===== config.mk =====
export PLATFORM = asap7
export DESIGN_NAME = counter_capture_arb_flat
export DESIGN_NICKNAME = d
export VERILOG_FILES = /design/src/rtl/counter_capture_arb_pkg.sv /design/src/rtl/counter_capture_arb_if.sv /design/src/rtl/counter_capture_arb_rr_arb.sv /design/src/rtl/counter_capture_arb.sv /design/src/flat_wrapper.sv
export SDC_FILE = /design/constraint.sdc
export NUM_CORES = 1
export LEC_CHECK = 0
export BUFFER_PORTS_ARGS = -buffer_cell BUFx2_ASAP7_75t_R
export CORE_AREA = 1 1 29.6 29.8
export CORNER = BC
export DETAILED_ROUTE_END_ITERATION = 6
export DIE_AREA = 0 0 30.6 30.8
export PLACE_DENSITY = 0.56
export SLEW_MARGIN = 20
export SYNTH_ARGS = -nofsm -noshare
export SYNTH_HDL_FRONTEND = slang
export SYNTH_SLANG_ARGS = --single-unit

===== constraint.sdc =====
# times in ps, capacitances in fF
create_clock -name i_pclk -period 1370 [get_ports i_pclk]
set_clock_uncertainty 5 [all_clocks]
set_input_delay 205.5 -clock i_pclk [delete_from_list [all_inputs] [get_ports i_pclk]]
set_output_delay 205.5 -clock i_pclk [all_outputs]
set_load 1 [all_outputs]

===== src/rtl/counter_capture_arb_pkg.sv =====
// Shared types and constants for the capture-drain scheduler (package counter_pkg).
// Optional feature macro: COUNTER_CAPARB_TIMESTAMP_EN (grant timestamp on each record).
package counter_pkg;

    localparam int SLOTS_PER_CNT = 6;
    localparam int DATA_W        = 32;

    typedef enum logic [2:0] {
        SLOT_A0 = 3'd0,
        SLOT_A1 = 3'd1,
        SLOT_A2 = 3'd2,
        SLOT_B0 = 3'd3,
        SLOT_B1 = 3'd4,
        SLOT_B2 = 3'd5
    } slot_e;

    typedef enum logic {
        ST_IDLE = 1'b0,
        ST_HOLD = 1'b1
    } arb_state_e;

    function automatic int idx_width(input int n);
        return (n > 1) ? $clog2(n) : 1;
    endfunction

endpackage


===== src/rtl/counter_capture_arb_if.sv =====
// Record stream from the capture scheduler toward readback/DMA logic.
// Carries rec_timestamp only when COUNTER_CAPARB_TIMESTAMP_EN is defined.
interface counter_capture_arb_if
    import counter_pkg::*;
#(
    parameter int COUNTER_NUM = 4
);
    localparam int IDX_W = idx_width(COUNTER_NUM);

    logic              rec_valid;
    logic              rec_ready;
    logic [IDX_W-1:0]  rec_cnt_idx;
    logic [2:0]        rec_slot;
    logic [DATA_W-1:0] rec_data;
`ifdef COUNTER_CAPARB_TIMESTAMP_EN
    logic [31:0]       rec_timestamp;
`endif

    modport master (
        output rec_valid,
        output rec_cnt_idx,
        output rec_slot,
        output rec_data,
`ifdef COUNTER_CAPARB_TIMESTAMP_EN
        output rec_timestamp,
`endif
        input  rec_ready
    );

    modport slave (
        input  rec_valid,
        input  rec_cnt_idx,
        input  rec_slot,
        input  rec_data,
`ifdef COUNTER_CAPARB_TIMESTAMP_EN
        input  rec_timestamp,
`endif
        output rec_ready
    );

endinterface


===== src/rtl/counter_capture_arb_rr_arb.sv =====
// Combinational round-robin pick: first set request at or after i_ptr, wrapping
// at REQ_NUM-1 back to 0.
module counter_rr_arb #(
    parameter  int REQ_NUM = 24,
    localparam int PTR_W   = $clog2(REQ_NUM)
) (
    input  logic [REQ_NUM-1:0] i_req,
    input  logic [PTR_W-1:0]   i_ptr,
    output logic [PTR_W-1:0]   o_grant_idx,
    output logic               o_any
);

    always_comb begin
        logic [PTR_W:0] v_pos;
        v_pos       = '0;
        o_any       = 1'b0;
        o_grant_idx = '0;
        for (int i = 0; i < REQ_NUM; i++) begin
            // i_ptr < REQ_NUM, so a single subtract is enough to wrap
            v_pos = {1'b0, i_ptr} + (PTR_W + 1)'(i);
            if (v_pos >= (PTR_W + 1)'(REQ_NUM)) begin
                v_pos = v_pos - (PTR_W + 1)'(REQ_NUM);
            end
            if (!o_any && i_req[v_pos[PTR_W-1:0]]) begin
                o_any       = 1'b1;
                o_grant_idx = v_pos[PTR_W-1:0];
            end
        end
    end

endmodule


===== src/rtl/counter_capture_arb.sv =====
// Drains pending capture slots one at a time onto a valid/ready record stream.
// Optional macro COUNTER_CAPARB_TIMESTAMP_EN adds a grant timestamp to each record.
//
// state   | meaning
// ST_IDLE | no record held; grant the next eligible slot when enabled
// ST_HOLD | record presented on the stream until the consumer takes it
module counter_capture_arb
    import counter_pkg::*;
#(
    parameter int COUNTER_NUM = 4
) (
    input  logic                                     i_pclk,
    input  logic                                     i_prst_n,
    input  logic                                     i_arb_en,
    input  logic [COUNTER_NUM*SLOTS_PER_CNT-1:0]        i_slot_mask,
    input  logic [COUNTER_NUM*SLOTS_PER_CNT-1:0]        i_capture_status,
    input  logic [COUNTER_NUM*SLOTS_PER_CNT*DATA_W-1:0] i_capture_data,
    output logic [COUNTER_NUM*SLOTS_PER_CNT-1:0]        o_read_flag,
    output logic                                     o_busy,
    counter_capture_arb_if.master                    rec_if
);

    localparam int REQ_NUM = COUNTER_NUM * SLOTS_PER_CNT;
    localparam int IDX_W   = idx_width(COUNTER_NUM);
    localparam int PTR_W   = $clog2(REQ_NUM);

    arb_state_e         r_state;
    logic [PTR_W-1:0]   r_ptr;
    logic [REQ_NUM-1:0] r_blocked;
    logic [REQ_NUM-1:0] r_read_flag;
    logic               r_valid;
    logic [IDX_W-1:0]   r_cnt_idx;
    logic [2:0]         r_slot;
    logic [DATA_W-1:0]  r_data;
    logic               r_busy;

    logic [REQ_NUM-1:0] w_req;
    logic [PTR_W-1:0]   w_grant_idx;
    logic               w_any;
    logic               w_grant_fire;
    logic [REQ_NUM-1:0] w_grant_onehot;
    logic [REQ_NUM-1:0] w_blocked_nxt;
    logic [PTR_W-1:0]   w_ptr_nxt;
    logic [IDX_W-1:0]   w_grant_cnt;
    logic [2:0]         w_grant_slot;
    logic [DATA_W-1:0]  w_grant_data;

    assign w_req = i_capture_status & i_slot_mask & ~r_blocked;

    counter_rr_arb #(
        .REQ_NUM (REQ_NUM)
    ) u_rr_arb (
        .i_req       (w_req),
        .i_ptr       (r_ptr),
        .o_grant_idx (w_grant_idx),
        .o_any       (w_any)
    );

    assign w_grant_fire   = (r_state == ST_IDLE) && i_arb_en && w_any;
    assign w_grant_onehot = w_grant_fire ? (REQ_NUM'(1) << w_grant_idx) : '0;
    // A slot stays blocked until its counter drops the status bit; a new grant wins
    assign w_blocked_nxt  = (r_blocked & i_capture_status) | w_grant_onehot;
    assign w_ptr_nxt      = (w_grant_idx == PTR_W'(REQ_NUM - 1)) ? '0
                                                                 : w_grant_idx + PTR_W'(1);
    assign w_grant_cnt    = IDX_W'(32'(w_grant_idx) / SLOTS_PER_CNT);
    assign w_grant_slot   = 3'(32'(w_grant_idx) % SLOTS_PER_CNT);
    assign w_grant_data   = i_capture_data[w_grant_idx*DATA_W +: DATA_W];

`ifdef COUNTER_CAPARB_TIMESTAMP_EN
    logic [31:0] r_ts_cnt;
    logic [31:0] r_rec_ts;

    always_ff @(posedge i_pclk or negedge i_prst_n) begin
        if (!i_prst_n) begin
            r_ts_cnt <= '0;
            r_rec_ts <= '0;
        end else begin
            r_ts_cnt <= r_ts_cnt + 32'd1;
            if (w_grant_fire) begin
                r_rec_ts <= r_ts_cnt;
            end
        end
    end

    assign rec_if.rec_timestamp = r_rec_ts;
`endif

    always_ff @(posedge i_pclk or negedge i_prst_n) begin
        if (!i_prst_n) begin
            r_state     <= ST_IDLE;
            r_ptr       <= '0;
            r_blocked   <= '0;
            r_read_flag <= '0;
            r_valid     <= 1'b0;
            r_cnt_idx   <= '0;
            r_slot      <= '0;
            r_data      <= '0;
            r_busy      <= 1'b0;
        end else begin
            r_read_flag <= '0;
            r_blocked   <= w_blocked_nxt;
            case (r_state)
                ST_IDLE: begin
                    if (w_grant_fire) begin
                        r_state     <= ST_HOLD;
                        r_read_flag <= w_grant_onehot;
                        r_valid     <= 1'b1;
                        r_cnt_idx   <= w_grant_cnt;
                        r_slot      <= w_grant_slot;
                        r_data      <= w_grant_data;
                        r_ptr       <= w_ptr_nxt;
                        r_busy      <= 1'b1;
                    end else begin
                        r_busy      <= |w_blocked_nxt;
                    end
                end
                ST_HOLD: begin
                    if (rec_if.rec_ready) begin
                        r_state <= ST_IDLE;
                        r_valid <= 1'b0;
                        r_busy  <= |w_blocked_nxt;
                    end else begin
                        r_busy  <= 1'b1;
                    end
                end
                default: begin
                    r_state <= ST_IDLE;
                    r_valid <= 1'b0;
                end
            endcase
        end
    end

    assign o_read_flag        = r_read_flag;
    assign o_busy             = r_busy;
    assign rec_if.rec_valid   = r_valid;
    assign rec_if.rec_cnt_idx = r_cnt_idx;
    assign rec_if.rec_slot    = r_slot;
    assign rec_if.rec_data    = r_data;

endmodule


===== src/flat_wrapper.sv =====
// flat-port wrapper written by rule: the top's interface ports become plain ports
module counter_capture_arb_flat import counter_pkg::*;
#(
    parameter int COUNTER_NUM = 4
)
  (i_pclk, i_prst_n, i_arb_en, i_slot_mask, i_capture_status, i_capture_data, o_read_flag, o_busy, rec_if_rec_valid, rec_if_rec_cnt_idx, rec_if_rec_slot, rec_if_rec_data, rec_if_rec_ready);
  counter_capture_arb_if #(.COUNTER_NUM(COUNTER_NUM)) rec_if_i ();
  input  logic i_pclk;
  input  logic i_prst_n;
  input  logic i_arb_en;
  input  logic [COUNTER_NUM*SLOTS_PER_CNT-1:0] i_slot_mask;
  input  logic [COUNTER_NUM*SLOTS_PER_CNT-1:0] i_capture_status;
  input  logic [COUNTER_NUM*SLOTS_PER_CNT*DATA_W-1:0] i_capture_data;
  output logic [COUNTER_NUM*SLOTS_PER_CNT-1:0] o_read_flag;
  output logic o_busy;
  output wire logic [$bits(rec_if_i.rec_valid)-1:0] rec_if_rec_valid;
  output wire logic [$bits(rec_if_i.rec_cnt_idx)-1:0] rec_if_rec_cnt_idx;
  output wire logic [$bits(rec_if_i.rec_slot)-1:0] rec_if_rec_slot;
  output wire logic [$bits(rec_if_i.rec_data)-1:0] rec_if_rec_data;
  input wire logic [$bits(rec_if_i.rec_ready)-1:0] rec_if_rec_ready;
  assign rec_if_rec_valid = rec_if_i.rec_valid;
  assign rec_if_rec_cnt_idx = rec_if_i.rec_cnt_idx;
  assign rec_if_rec_slot = rec_if_i.rec_slot;
  assign rec_if_rec_data = rec_if_i.rec_data;
  assign rec_if_i.rec_ready = rec_if_rec_ready;
  counter_capture_arb #(.COUNTER_NUM(COUNTER_NUM)) u_core (.i_pclk(i_pclk), .i_prst_n(i_prst_n), .i_arb_en(i_arb_en), .i_slot_mask(i_slot_mask), .i_capture_status(i_capture_status), .i_capture_data(i_capture_data), .o_read_flag(o_read_flag), .o_busy(o_busy), .rec_if(rec_if_i));
endmodule

# Yosys cells after proc, flatten, opt, wreduce, memory -nomap -nowiden
# Cells that the tools add are included.
# word_totals
regBits,93
inputBits,820
output_inout_bits,63
wordCells,302
# classes
addsub,48
n_div,2
magnitude_cmp,48
n_eq_ne,3
shifts,2
mux,133
bitwise,6
n_reduce_logical,51
# op_table
operator,n
$shiftx 768x11->32,1
$mux 5,49
$lt 5x6->1 const B,24
$ge 6x5->1 const B,23
$bmux 1 s5,24
$sub 5x5->5 const B,24
$and 24x24->24,3
$mux 24,3
$mux 1,54
$add 5x4->6 const B,8
$add 5x5->6 const B,8
$div 5x3->32 const B,1
$mod 5x3->32 const B,1
$logic_and 1x1->1,25
$add 5x3->6 const B,4
$not 24->24,1
$or 24x24->24,1
$reduce_or 24->1,1
$shl 1x5->24 const A,1
$logic_not 1->1,23
$add 5x2->6 const B,2
$add 5x1->6 const B,1
$pmux 1 s2,3
$add 5x1->5 const B,1
6 further kinds,7

# Depth between registers and ports, before layout
# Gate-level depths: netlist (run 1).
# depth
depth_word,80
mapped_depth,22
depth_no_buf,15

# Cells and area by module
# Synthesis (run 1) repeated with hierarchy kept, for this count alone.
# hier_totals
hier_cells,2385
area_unflattened_um2,252.424
# modules_own_cells
module,instances,cells_each,area_per_inst_um2,seq_area_each_um2
counter_capture_arb,1,1735,182.935,35.254
counter_rr_arb,1,650,69.488,0.000

# Least setup slack after synthesis (run 1)
# Ideal clock, no wire load.
# synth_path
kind,input-to-reg
start,in i_slot_mask[8]
end,"reg u_core.r_data[10], in the netlist u_core.rec_if.rec_data[10]"
setup_time_ps,6.0
arrival_time_ps,636.9
t_required_ps,1359.0
slack_ps,722.1
path_stages,20
path_buffers,5
cell_sequence,AND3x1 -> AOI211x1 -> OR3x1 -> OA211x2 -> OR5x1 -> BUFx3 -> AND2x4 -> BUFx6f -> AND5x1 -> AO21x1 -> OR5x1 -> OA21x2 -> BUFx3 -> BUFx3 -> BUFx3 -> AND2x2 -> OR3x1 -> OA211x2 -> OA211x2 -> OR4x1
# synth_via
elab_chain_len,76
word_cells_on_any_way,147
cone_classes,shift (1); mux (96); bitwise (2); reduce/logical (48)
# synth_lines
element,line,text
start: declaration,flat_wrapper.sv:11,input logic [COUNTER_NUM*SLOTS_PER_CNT-1:0] i_slot_mask;
$and 24x24->24 (*) (2 in series),counter_capture_arb.sv:48,assign w_req = i_capture_status & i_slot_mask & ~r_blocked;
"parallel branches: the longest is 74 deep, another holds $bmux 1 s5",--,
end signal: assignment,counter_capture_arb.sv:110,r_data <= w_grant_data;
end: declaration,counter_capture_arb.sv:34,logic [DATA_W-1:0] r_data;
# Mark *: on every way between the ends. The select of a mux whose other input is x is not followed.
# A chain may end at the register's enable or synchronous reset.

# Worst setup path after layout (run 1)
# layout_path
start,in i_capture_status[8]
end,"reg u_core.r_data[9], in the netlist u_core.rec_if.rec_data[9]"
# layout_via
elab_chain_len,76
word_cells_on_any_way,147
cone_classes,shift (1); mux (96); bitwise (2); reduce/logical (48)
# layout_lines
element,line,text
start: declaration,flat_wrapper.sv:12,input logic [COUNTER_NUM*SLOTS_PER_CNT-1:0] i_capture_status;
$and 24x24->24 (*) (2 in series),counter_capture_arb.sv:48,
"parallel branches: the longest is 74 deep, another holds $bmux 1 s5",--,
# Marked as above.

==> results of run 1 <==
## synthesized netlist by cell type (2+ instances only)
| cell | instances |
|---|---|
| NAND3x1 | 3 |
| AO22x1 | 19 |
| INVx1 | 111 |
| OA211x2 | 238 |
| AND3x1 | 82 |
| AOI22x1 | 13 |
| AND4x1 | 46 |
| DFFASRHQNx1 | 93 |
| OA21x2 | 48 |
| OR2x2 | 28 |
| AOI21x1 | 39 |
| OAI21x1 | 12 |
| BUFx4f | 3 |
| AND2x2 | 639 |
| AND3x2 | 2 |
| AO21x1 | 277 |
| AO32x1 | 44 |
| AOI211x1 | 31 |
| OA33x2 | 7 |
| BUFx2 | 197 |
| AO211x2 | 14 |
| AND5x1 | 15 |
| NOR3x1 | 5 |
| AO33x2 | 2 |
| NOR2x1 | 25 |
| BUFx6f | 2 |
| NAND2x1 | 26 |
| XNOR2x2 | 15 |
| OA22x2 | 2 |
| AOI221x1 | 8 |
| BUFx3 | 20 |
| OR3x1 | 222 |
| OR4x1 | 47 |
| AO221x1 | 17 |
| OR5x1 | 9 |
| AND4x2 | 3 |
| OAI22x1 | 2 |
| NAND2x2 | 2 |
## metrics by stage
step                setup slack (ps)  util (%)
floorplan                        722         -
global placement                 442      38.3
detailed placement               435      38.3
CTS                              484      38.5
global route                     534      38.9
finish                           533      38.9
## sequential cells by signal, summed over array words and instances, names as in the netlist
| name | flops |
|---|---|
| u_core.r_ptr | 5 |
| u_core.o_read_flag | 24 |
| u_core.o_busy | 1 |
| u_core.rec_if.rec_slot | 3 |
| u_core.r_state | 1 |
| u_core.r_blocked | 24 |
| u_core.rec_if.rec_cnt_idx | 2 |
| u_core.rec_if.rec_data | 32 |
| u_core.rec_if.rec_valid | 1 |
## routing by layer
| metal | routed length [um] | track usage, % |
|---|---|---|
| M7 | 0 | 0 |
| M3 | 5720 | 29.3 |
| M4 | 2280 | 10.9 |
| M5 | 1140 | 8.34 |
| M6 | 29 | 0.226 |
| M2 | 4550 | 34.1 |
## worst register-to-register path, stage delays in order (launching register included)
cell and delay [ps]:
DFFASRHQNx1 39, BUFx3 34, INVx1 91, XNOR2x2 58, OR3x1 38, OA211x2 31, OR5x1 55, AND2x4 34
AND5x2 25, AND5x1 30, OR5x1 35, OA21x2 69, BUFx6f 69, AND2x2 125, OR3x1 25, OA211x2 29
OA21x2 18, OR4x1 23
## cells in the final DEF (no fill, tap or decap), types with 3 or more instances in the layout
| master | instances |
|---|---|
| AND2x2 | 638 |
| AND3x1 | 81 |
| AND3x2 | 3 |
| AND4x1 | 46 |
| AND4x2 | 3 |
| AND5x1 | 15 |
| AO211x2 | 14 |
| AO21x1 | 277 |
| AO221x1 | 17 |
| AO22x1 | 19 |
| AO32x1 | 44 |
| AOI211x1 | 31 |
| AOI21x1 | 39 |
| AOI221x1 | 8 |
| AOI22x1 | 13 |
| BUFx16f | 7 |
| BUFx2 | 884 |
| BUFx3 | 11 |
| BUFx6f | 6 |
| BUFx8 | 10 |
| DFFASRHQNx1 | 93 |
| INVx1 | 111 |
| NAND2x1 | 26 |
| NAND3x1 | 3 |
| NOR2x1 | 25 |
| NOR3x1 | 5 |
| OA211x2 | 238 |
| OA21x2 | 48 |
| OA33x2 | 7 |
| OAI21x1 | 12 |
| OR2x2 | 28 |
| OR3x1 | 222 |
| OR4x1 | 47 |
| OR5x1 | 9 |
| TIEHIx1 | 93 |
| XNOR2x2 | 15 |
## worst max-delay path by stage
stage | endpoint | slack (ps) | cells past startpoint
after CTS | u_core.rec_if.rec_data[19] | 484 | 16
final | u_core.rec_if.rec_data[9] | 533 | 17
after global routing | u_core.o_busy | 534 | 17
after floorplan | u_core.rec_if.rec_data[10] | 722 | 20
after detailed placement | u_core.rec_if.rec_data[14] | 435 | 16
after global placement | u_core.rec_if.rec_data[14] | 442 | 16
## cell families after synthesis
logic type	after synthesis	share of synthesized area (%)
xor gates and xnor gates	16	1.02
buffers and inverters	334	8.61
and+or+nand+nor	1157	41.5
DFF	93	14.0
AOI/OAI and AO/OA	776	34.8
other	1	0.0174
## layout make-up
type | instances | area (sq um) | area share, %
clock inverters | 4 | 0.365 | 0.115
multi-input cells | 1949 | 195 | 61.3
tie cells | 93 | 4.07 | 1.28
flip-flops and latches | 93 | 35.3 | 11.1
clock buffers | 12 | 1.90 | 0.597
well taps | 266 | 7.76 | 2.44
inverters | 112 | 4.91 | 1.55
repair buffers | 908 | 68.8 | 21.7
==> results_dict.tcl, run 1 <==
set metrics [dict create \
    outcome "complete, no violations" \
    initial_core_util_pct 30.8 \
    cts_resized 0 \
    critical_path_class "in -> reg" \
    grt_overflow 0 \
    slowest_delay_ps 69 \
    timing.final.crit_share_pct 61.1 \
    clockBufferDepth 2 \
    die_w_um 30.6 \
    syn_area_sq_um 251 \
    crit_path_max_fanout 165 \
    setup_viol 0 \
    worstHoldStart "u_core.rec_if.rec_cnt_idx[1]" \
    crit_path_end_kind "flip-flop" \
    worst_pin_slew_ps 272 \
    crit_chain "BUFx2 > AND3x1 > AOI211x1 > OR3x1 > OA211x2 > OR5x1 > AND2x4 > AND5x2 > AND5x1 > OR5x1 > OA21x2 > BUFx6f > AND2x2 > OR3x1 > OA211x2 > OA21x2 > OR4x1" \
    vias 28900 \
    cts_tree "built" \
    rsz0062_at_grt "no" \
    die-area_sq_um 942 \
    startpoint "i_capture_status[8]" \
    drc 0 \
    hold_ws_ps 33.9 \
    cp.arrival_ps 873 \
    portBuffers 882 \
    coreArea_sq_um 818 \
    crit_family "simple AND/OR/NAND/NOR gates" \
    max_clock_freq_mhz 1190 \
    gp_congestion 0.691 \
    dp_hpwl_um 11200 \
    hold_class "reg -> reg" \
    avgSynthCellArea_sq_um 0.106 \
    syn2layout_area_growth_pct 26.3 \
    worstHoldEndpoint "u_core.rec_if.rec_cnt_idx[1]" \
    reg2reg_depth 17 \
    clkTransAtPathRegs_ps 15 \
    ctsHoldBuffers 0 \
    dp_cells 3412 \
    ys_warn_count 1 \
    dpl-instance-area_sq_um 313 \
    crit_required_ps 1406 \
    yosys-top-cells-area "AND2x2, DFFASRHQNx1, OA211x2" \
    clkLatencyLatePin_ps 47 \
    num_antenna_cells 0 \
    drt-total-wl_um 13700 \
    crit_slowest_cell "OA21x2" \
    cts_num_sinks 93 \
    cts_root_buffer "BUFx8" \
    fill_cells 4604 \
    grt_max_degree 166 \
    wl_per_cell_um 3.99 \
    r2r-start "u_core.r_ptr[2]" \
    cp.buffers_inverters 2 \
    setup_tns_ps 0 \
    whs_path_depth 1 \
    synth_top_area_share_pct 22.2 \
    synthFlopType "DFFASRHQNx1" \
    std_cell_rows 106 \
    post-route-cell-area_sq_um 318 \
    hold_viol 0 \
    yosysTopAreaCell "AND2x2" \
    async_flop_share_pct 100 \
    max_cap_viol_count 0 \
    vias_per_cell 8.41 \
    cp-start-kind "primary input" \
    layout.nets 3986 \
    die_h_um 30.8 \
    postCtsSetupRepairBufs 0 \
    drive_gt1_share_pct 61.0 \
    synthCells 2377 \
    relSlewSlack_pct 15.0 \
    cts-htree-levels 3 \
    cts_buffers 9 \
    seq_area_frac_synth_pct 14.0 \
    rr_endpoint "u_core.rec_if.rec_data[9]" \
    grt_pass1_vias 24600 \
    drt-initial-drc-count 953 \
    first_pass_iters 5 \
    track_usage_pct 16.6 \
    yosysUniqueCellTypes 47 \
    period_minus_slack_ps 837 \
    rrSetupSlack_ps 534 \
    slew_violations 0 \
    ioPinCount 883 \
    ys_ff_latch 93 \
    ant_nets 0 \
    grt_pass1_wl_um 18200 \
    final-instance-count-excl-fill 3437 \
]
Power of run 1 is left out: the tool's default activity adds up to more than one toggle a clock period on the data nets, which glitch-free logic cannot reach.
==> run 2, diff against run 1 <==
Clock period 1370 ps to 790 ps, I/O delays scaled along.
==> run 2 against run 1 <==
  * Sequential share of layout area hardly changed
  * Cell count rose by 0.52%
  * Via count down 0.40%
  * Utilization grew 0.13 points
  * Sequential cell count stayed put
  * Hold slack gained 0.66 ps
  * First-iteration DRC count shrank 16%
  * Die area stayed put
  * Clock-buffer cell count is 3 lower
  * Worst setup slack got worse by 470 ps
  * Cell area rose by 0.34%
  * Critical path depth unchanged
  * Critical path type is now reg -> reg
  * Critical endpoint is now u_core.rec_if.rec_data[14]
  * Highest routed layer unchanged
==> results_dict.tcl, run 2 (same netlist as run 1, synthesis figures left out) <==
set metrics [dict create \
    cts_root_buffer "BUFx8" \
    setup_slack_ps 60.6 \
    postCtsSetupRepairBufs 0 \
    ant_nets 0 \
    rrSetupSlack_ps 61 \
    portBuffers 882 \
    drc 0 \
    cts_num_sinks 93 \
    pre_cts_slack_ps 106 \
    grt_max_degree 109 \
    vias 28800 \
    wl_m4_um 2260 \
    cts_buffers 9 \
    drt-total-wl_um 13800 \
    crit_family "simple AND/OR/NAND/NOR gates" \
    grt_pass1_vias 24900 \
    vias_per_cell 8.33 \
    crit_path_max_fanout 108 \
    track_usage_pct 16.8 \
    clockBufferDepth 2 \
    crit_required_ps 828 \
    largest_register_ffs 32 \
    mostFrequentLayoutCell "BUFx2" \
    syn2layout_area_growth_pct 26.7 \
    drt-initial-drc-count 798 \
    grt_overflow 0 \
    initial_core_util_pct 30.8 \
    die_h_um 30.8 \
    max_cap_viol_count 0 \
    cp.arrival_ps 768 \
    coreArea_sq_um 818 \
    cts-htree-levels 3 \
    max_clock_freq_mhz 1370 \
    die-area_sq_um 942 \
    setup_tns_ps 0 \
    setup_viol 0 \
    crit_slowest_cell "DFFASRHQNx1" \
    relSlewSlack_pct 21.1 \
    layout.nets 4004 \
    crit_path_end_kind "flip-flop" \
    ioPinCount 883 \
    critical_path_class "reg -> reg" \
    drive_gt1_share_pct 61.2 \
    rsz0062_at_grt "no" \
    die_w_um 30.6 \
    timing.final.crit_share_pct 92.3 \
    worst_pin_slew_ps 253 \
    period_minus_slack_ps 729 \
    ctsHoldBuffers 0 \
    grt_pass1_wl_um 18300 \
    final_cell_mix "BUFx2, AND2x2, AO21x1" \
    gp_congestion 0.671 \
    num_antenna_cells 0 \
    crit_chain "BUFx3 > NOR2x2 > XNOR2x2 > OAI21x1 > NOR2x1 > AO221x1 > AND4x2 > AND5x2 > AND4x2 > OR5x1 > OA21x2 > BUFx24 > AND2x2 > OR3x1 > OA211x2 > OA211x2 > OR4x1" \
    cp-start-kind "flip-flop" \
    wl_per_cell_um 4.00 \
    cts_resized 0 \
    outcome "complete, no violations" \
    hold_viol 0 \
    first_pass_iters 4 \
    dp_hpwl_um 11400 \
    cp.buffers_inverters 2 \
    wl_m2_um 4560 \
    wl_m3_um 5830 \
    hold_class "reg -> reg" \
    cts_tree "built" \
    clkTransAtPathRegs_ps 19 \
    std_cell_rows 106 \
    slew_violations 0 \
    slowest_delay_ps 47 \
    clkLatencyLatePin_ps 48 \
]
run 2: final timing paths:
kind	startpoint	cells after the start	to
min in group asynchronous	i_prst_n	1	u_core.o_read_flag[20]
max	u_core.r_ptr[1]	17	u_core.rec_if.rec_data[14]
min	u_core.rec_if.rec_cnt_idx[1]	1	u_core.rec_if.rec_cnt_idx[1]
min reg2reg	u_core.rec_if.rec_cnt_idx[1]	1	u_core.rec_if.rec_cnt_idx[1]
max reg2reg	u_core.r_ptr[1]	17	u_core.rec_if.rec_data[14]
max in group asynchronous	i_prst_n	2	u_core.rec_if.rec_data[23]
run 2: layout make-up:
type / instances / area [sq um]
timing repair buffer: 926 / 69.0
inverter: 112 / 4.91
sequential: 93 / 35.3
clock buffer: 9 / 1.57
multi-input combinational: 1949 / 195
clock inverter: 7 / 1.62
fill: 4727 / 499
tie: 93 / 4.07
tap: 266 / 7.76
run 2: stage by stage:
step / cells / hold slack (ps) / utilization (%) / area [sq um]
after CTS: 3455 / 34.9 / 39.0 / 319
final: 3455 / 34.5 / 39.0 / 319
after floorplan: 2469 / 32.3 / - / 256
after global routing: 3455 / 35.9 / 39.0 / 319
after detailed placement: 3439 / 34.7 / 38.6 / 316
after global placement: 3439 / 34.2 / 38.6 / 316
run 2: worst reg2reg max path: cells and delay by family, from the launching register on:
kind | cells | stage delay [ps]
buffers and inverters | 2 | 86
DFF | 1 | 47
xor gates and xnor gates | 1 | 28
AOI/OAI and AO/OA | 5 | 172
and+or+nand+nor | 9 | 388
run 2: metal layers:
| metal | part of all wire, % | global-route usage [%] |
|---|---|---|
| M3 | 42 | 29.8 |
| M5 | 8.5 | 8.69 |
| M2 | 33 | 34.0 |
| M7 | 0 | 0 |
| M4 | 16 | 11.1 |
| M6 | 0.043 | 0 |
Power of run 2 is left out for the same reason.
==> run 3, diff against run 2 <==
--- a/config.mk
+++ b/config.mk
@@ -7,2 +7,3 @@
 export LEC_CHECK = 0
+export ABC_CLOCK_PERIOD_IN_PS = 790
 export BUFFER_PORTS_ARGS = -buffer_cell BUFx2_ASAP7_75t_R
@@ -13,2 +14,3 @@
 export PLACE_DENSITY = 0.56
+export RECOVER_POWER = 100
 export SLEW_MARGIN = 20
--- a/constraint.sdc
+++ b/constraint.sdc
@@ -5,2 +5,2 @@
 set_output_delay 118.5 -clock i_pclk [all_outputs]
-set_load 1 [all_outputs]
+set_load 2 [all_outputs]
==> run 3 against run 2 <==
  * Sequential cell count unchanged
  * Clock-buffer cell count unchanged
  * Sequential share of layout area about the same
  * Critical path depth unchanged
  * Global-route usage unchanged
  * Register-to-register slack worse by 23 ps
  * Worst setup slack worse by 23 ps
  * Largest cell class unchanged
==> results_dict.tcl, run 3 (same netlist as run 1, synthesis figures left out) <==
set metrics [dict create \
    syn2layout_area_growth_pct 26.6 \
    grt_pass1_wl_um 18300 \
    gp_congestion 0.671 \
    drt-total-wl_um 13800 \
    crit_path_max_fanout 108 \
    std_cell_rows 106 \
    hold_viol 0 \
    final-instance-count-excl-fill 3455 \
    vias 28700 \
    cts-htree-levels 3 \
    vias_per_cell 8.31 \
    mostFrequentLayoutCell "BUFx2" \
    grt_pass1_vias 24900 \
    postCtsSetupRepairBufs 0 \
    wl_per_cell_um 4.00 \
    rrSetupSlack_ps 38 \
    ctsHoldBuffers 0 \
    outcome "complete, no violations" \
    die_w_um 30.6 \
    crit_chain "INVx2 > BUFx2 > AOI21x1 > AO22x1 > OA33x2 > AND4x1 > AND4x2 > AND5x1 > AND4x1 > OR5x1 > OA21x2 > BUFx24 > AND2x2 > OR3x1 > OA211x2 > OA211x2 > OR4x1" \
    rsz0062_at_grt "no" \
    cts_tree "built" \
    layout.nets 4004 \
    setup_slack_ps 37.7 \
    slew_violations 0 \
    initial_core_util_pct 30.8 \
    clockBufferDepth 2 \
    max_cap_viol_count 0 \
    drive_gt1_share_pct 61.1 \
    grt_overflow 0 \
    final_cell_mix "BUFx2, AND2x2, AO21x1" \
    drc 0 \
    dp_hpwl_um 11400 \
    hold_ws_ps 34.5 \
    die-area_sq_um 942 \
    period_minus_slack_ps 752 \
    crit_slowest_cell "INVx2" \
    coreArea_sq_um 818 \
    crit_path_end_kind "flip-flop" \
    cp-start-kind "flip-flop" \
    timing.final.crit_share_pct 95.2 \
    clkTransAtPathRegs_ps 20 \
    max_clock_freq_mhz 1330 \
    relSlewSlack_pct 11.8 \
    drt-initial-drc-count 888 \
    critical_path_class "reg -> reg" \
    num_antenna_cells 0 \
    pre_cts_slack_ps 106 \
    largest_register_ffs 32 \
    portBuffers 882 \
    grt_max_degree 109 \
    setup_viol 0 \
    cts_buffers 9 \
    setup_tns_ps 0 \
    worst_pin_slew_ps 282 \
    cts_root_buffer "BUFx8" \
    cts_resized 0 \
    slowest_delay_ps 69 \
    first_pass_iters 4 \
    ant_nets 0 \
    dp_cells 3439 \
    ioPinCount 883 \
    crit_required_ps 829 \
    hold_class "reg -> reg" \
    die_h_um 30.8 \
    cts_num_sinks 93 \
    track_usage_pct 16.8 \
    cp.arrival_ps 791 \
    clkLatencyLatePin_ps 48 \
]
run 3: cell types whose count changed in the layout (fill, tap and decap cells not counted):
cell / delta
BUFx3: -5
AND4x1: +2
AND5x2: -1
NAND2x1: +1
BUFx6f: -2
BUFx2: +7
AND5x1: +1
NAND2x2: -1
AND4x2: -2
run 3: through the flow:
stage | utilization [%] | instance area, sq um
finish | 38.9 | 318
CTS | 39.0 | 319
detailed placement | 38.6 | 316
global route | 38.9 | 318
global placement | 38.6 | 316
floorplan | - | 256
run 3: cell type report:
type / instances / area (sq um)
Sequential cell: 93 / 35.3
Fill cell: 4731 / 499
Multi-Input combinational cell: 1949 / 194
Inverter: 112 / 4.91
Clock buffer: 9 / 1.57
Tie cell: 93 / 4.07
Timing Repair Buffer: 926 / 68.7
Clock inverter: 7 / 1.62
Tap cell: 266 / 7.76
run 3: final timing paths:
check | cells past startpoint | start | to
hold / removal | 1 | u_core.rec_if.rec_cnt_idx[1] | u_core.rec_if.rec_cnt_idx[1]
setup reg to reg | 17 | u_core.r_ptr[0] | u_core.rec_if.rec_data[11]
hold reg to reg | 1 | u_core.rec_if.rec_cnt_idx[1] | u_core.rec_if.rec_cnt_idx[1]
max in group asynchronous | 2 | i_prst_n | u_core.rec_if.rec_data[23]
setup / recovery | 17 | u_core.r_ptr[0] | u_core.rec_if.rec_data[11]
min in group asynchronous | 1 | i_prst_n | u_core.o_read_flag[20]
run 3: worst max-delay path: cells and delay by family (launching register included):
kind / cells / cell delay, ps
AND/OR/NAND/NOR: 8 / 266
AO/OA/AOI/OAI: 6 / 179
buffers and inverters: 3 / 153
flip-flops: 1 / 46
run 3: routing by layer:
metal	wire (um)	vias to the layer above	global-route usage, %
M1	-	10200	-
M2	4570	15300	34.0
M3	5820	2617	29.8
M4	2250	631	11.1
M5	1170	12	8.69
M6	6	2	0
M7	0	-	0
Power of run 3 is left out for the same reason.
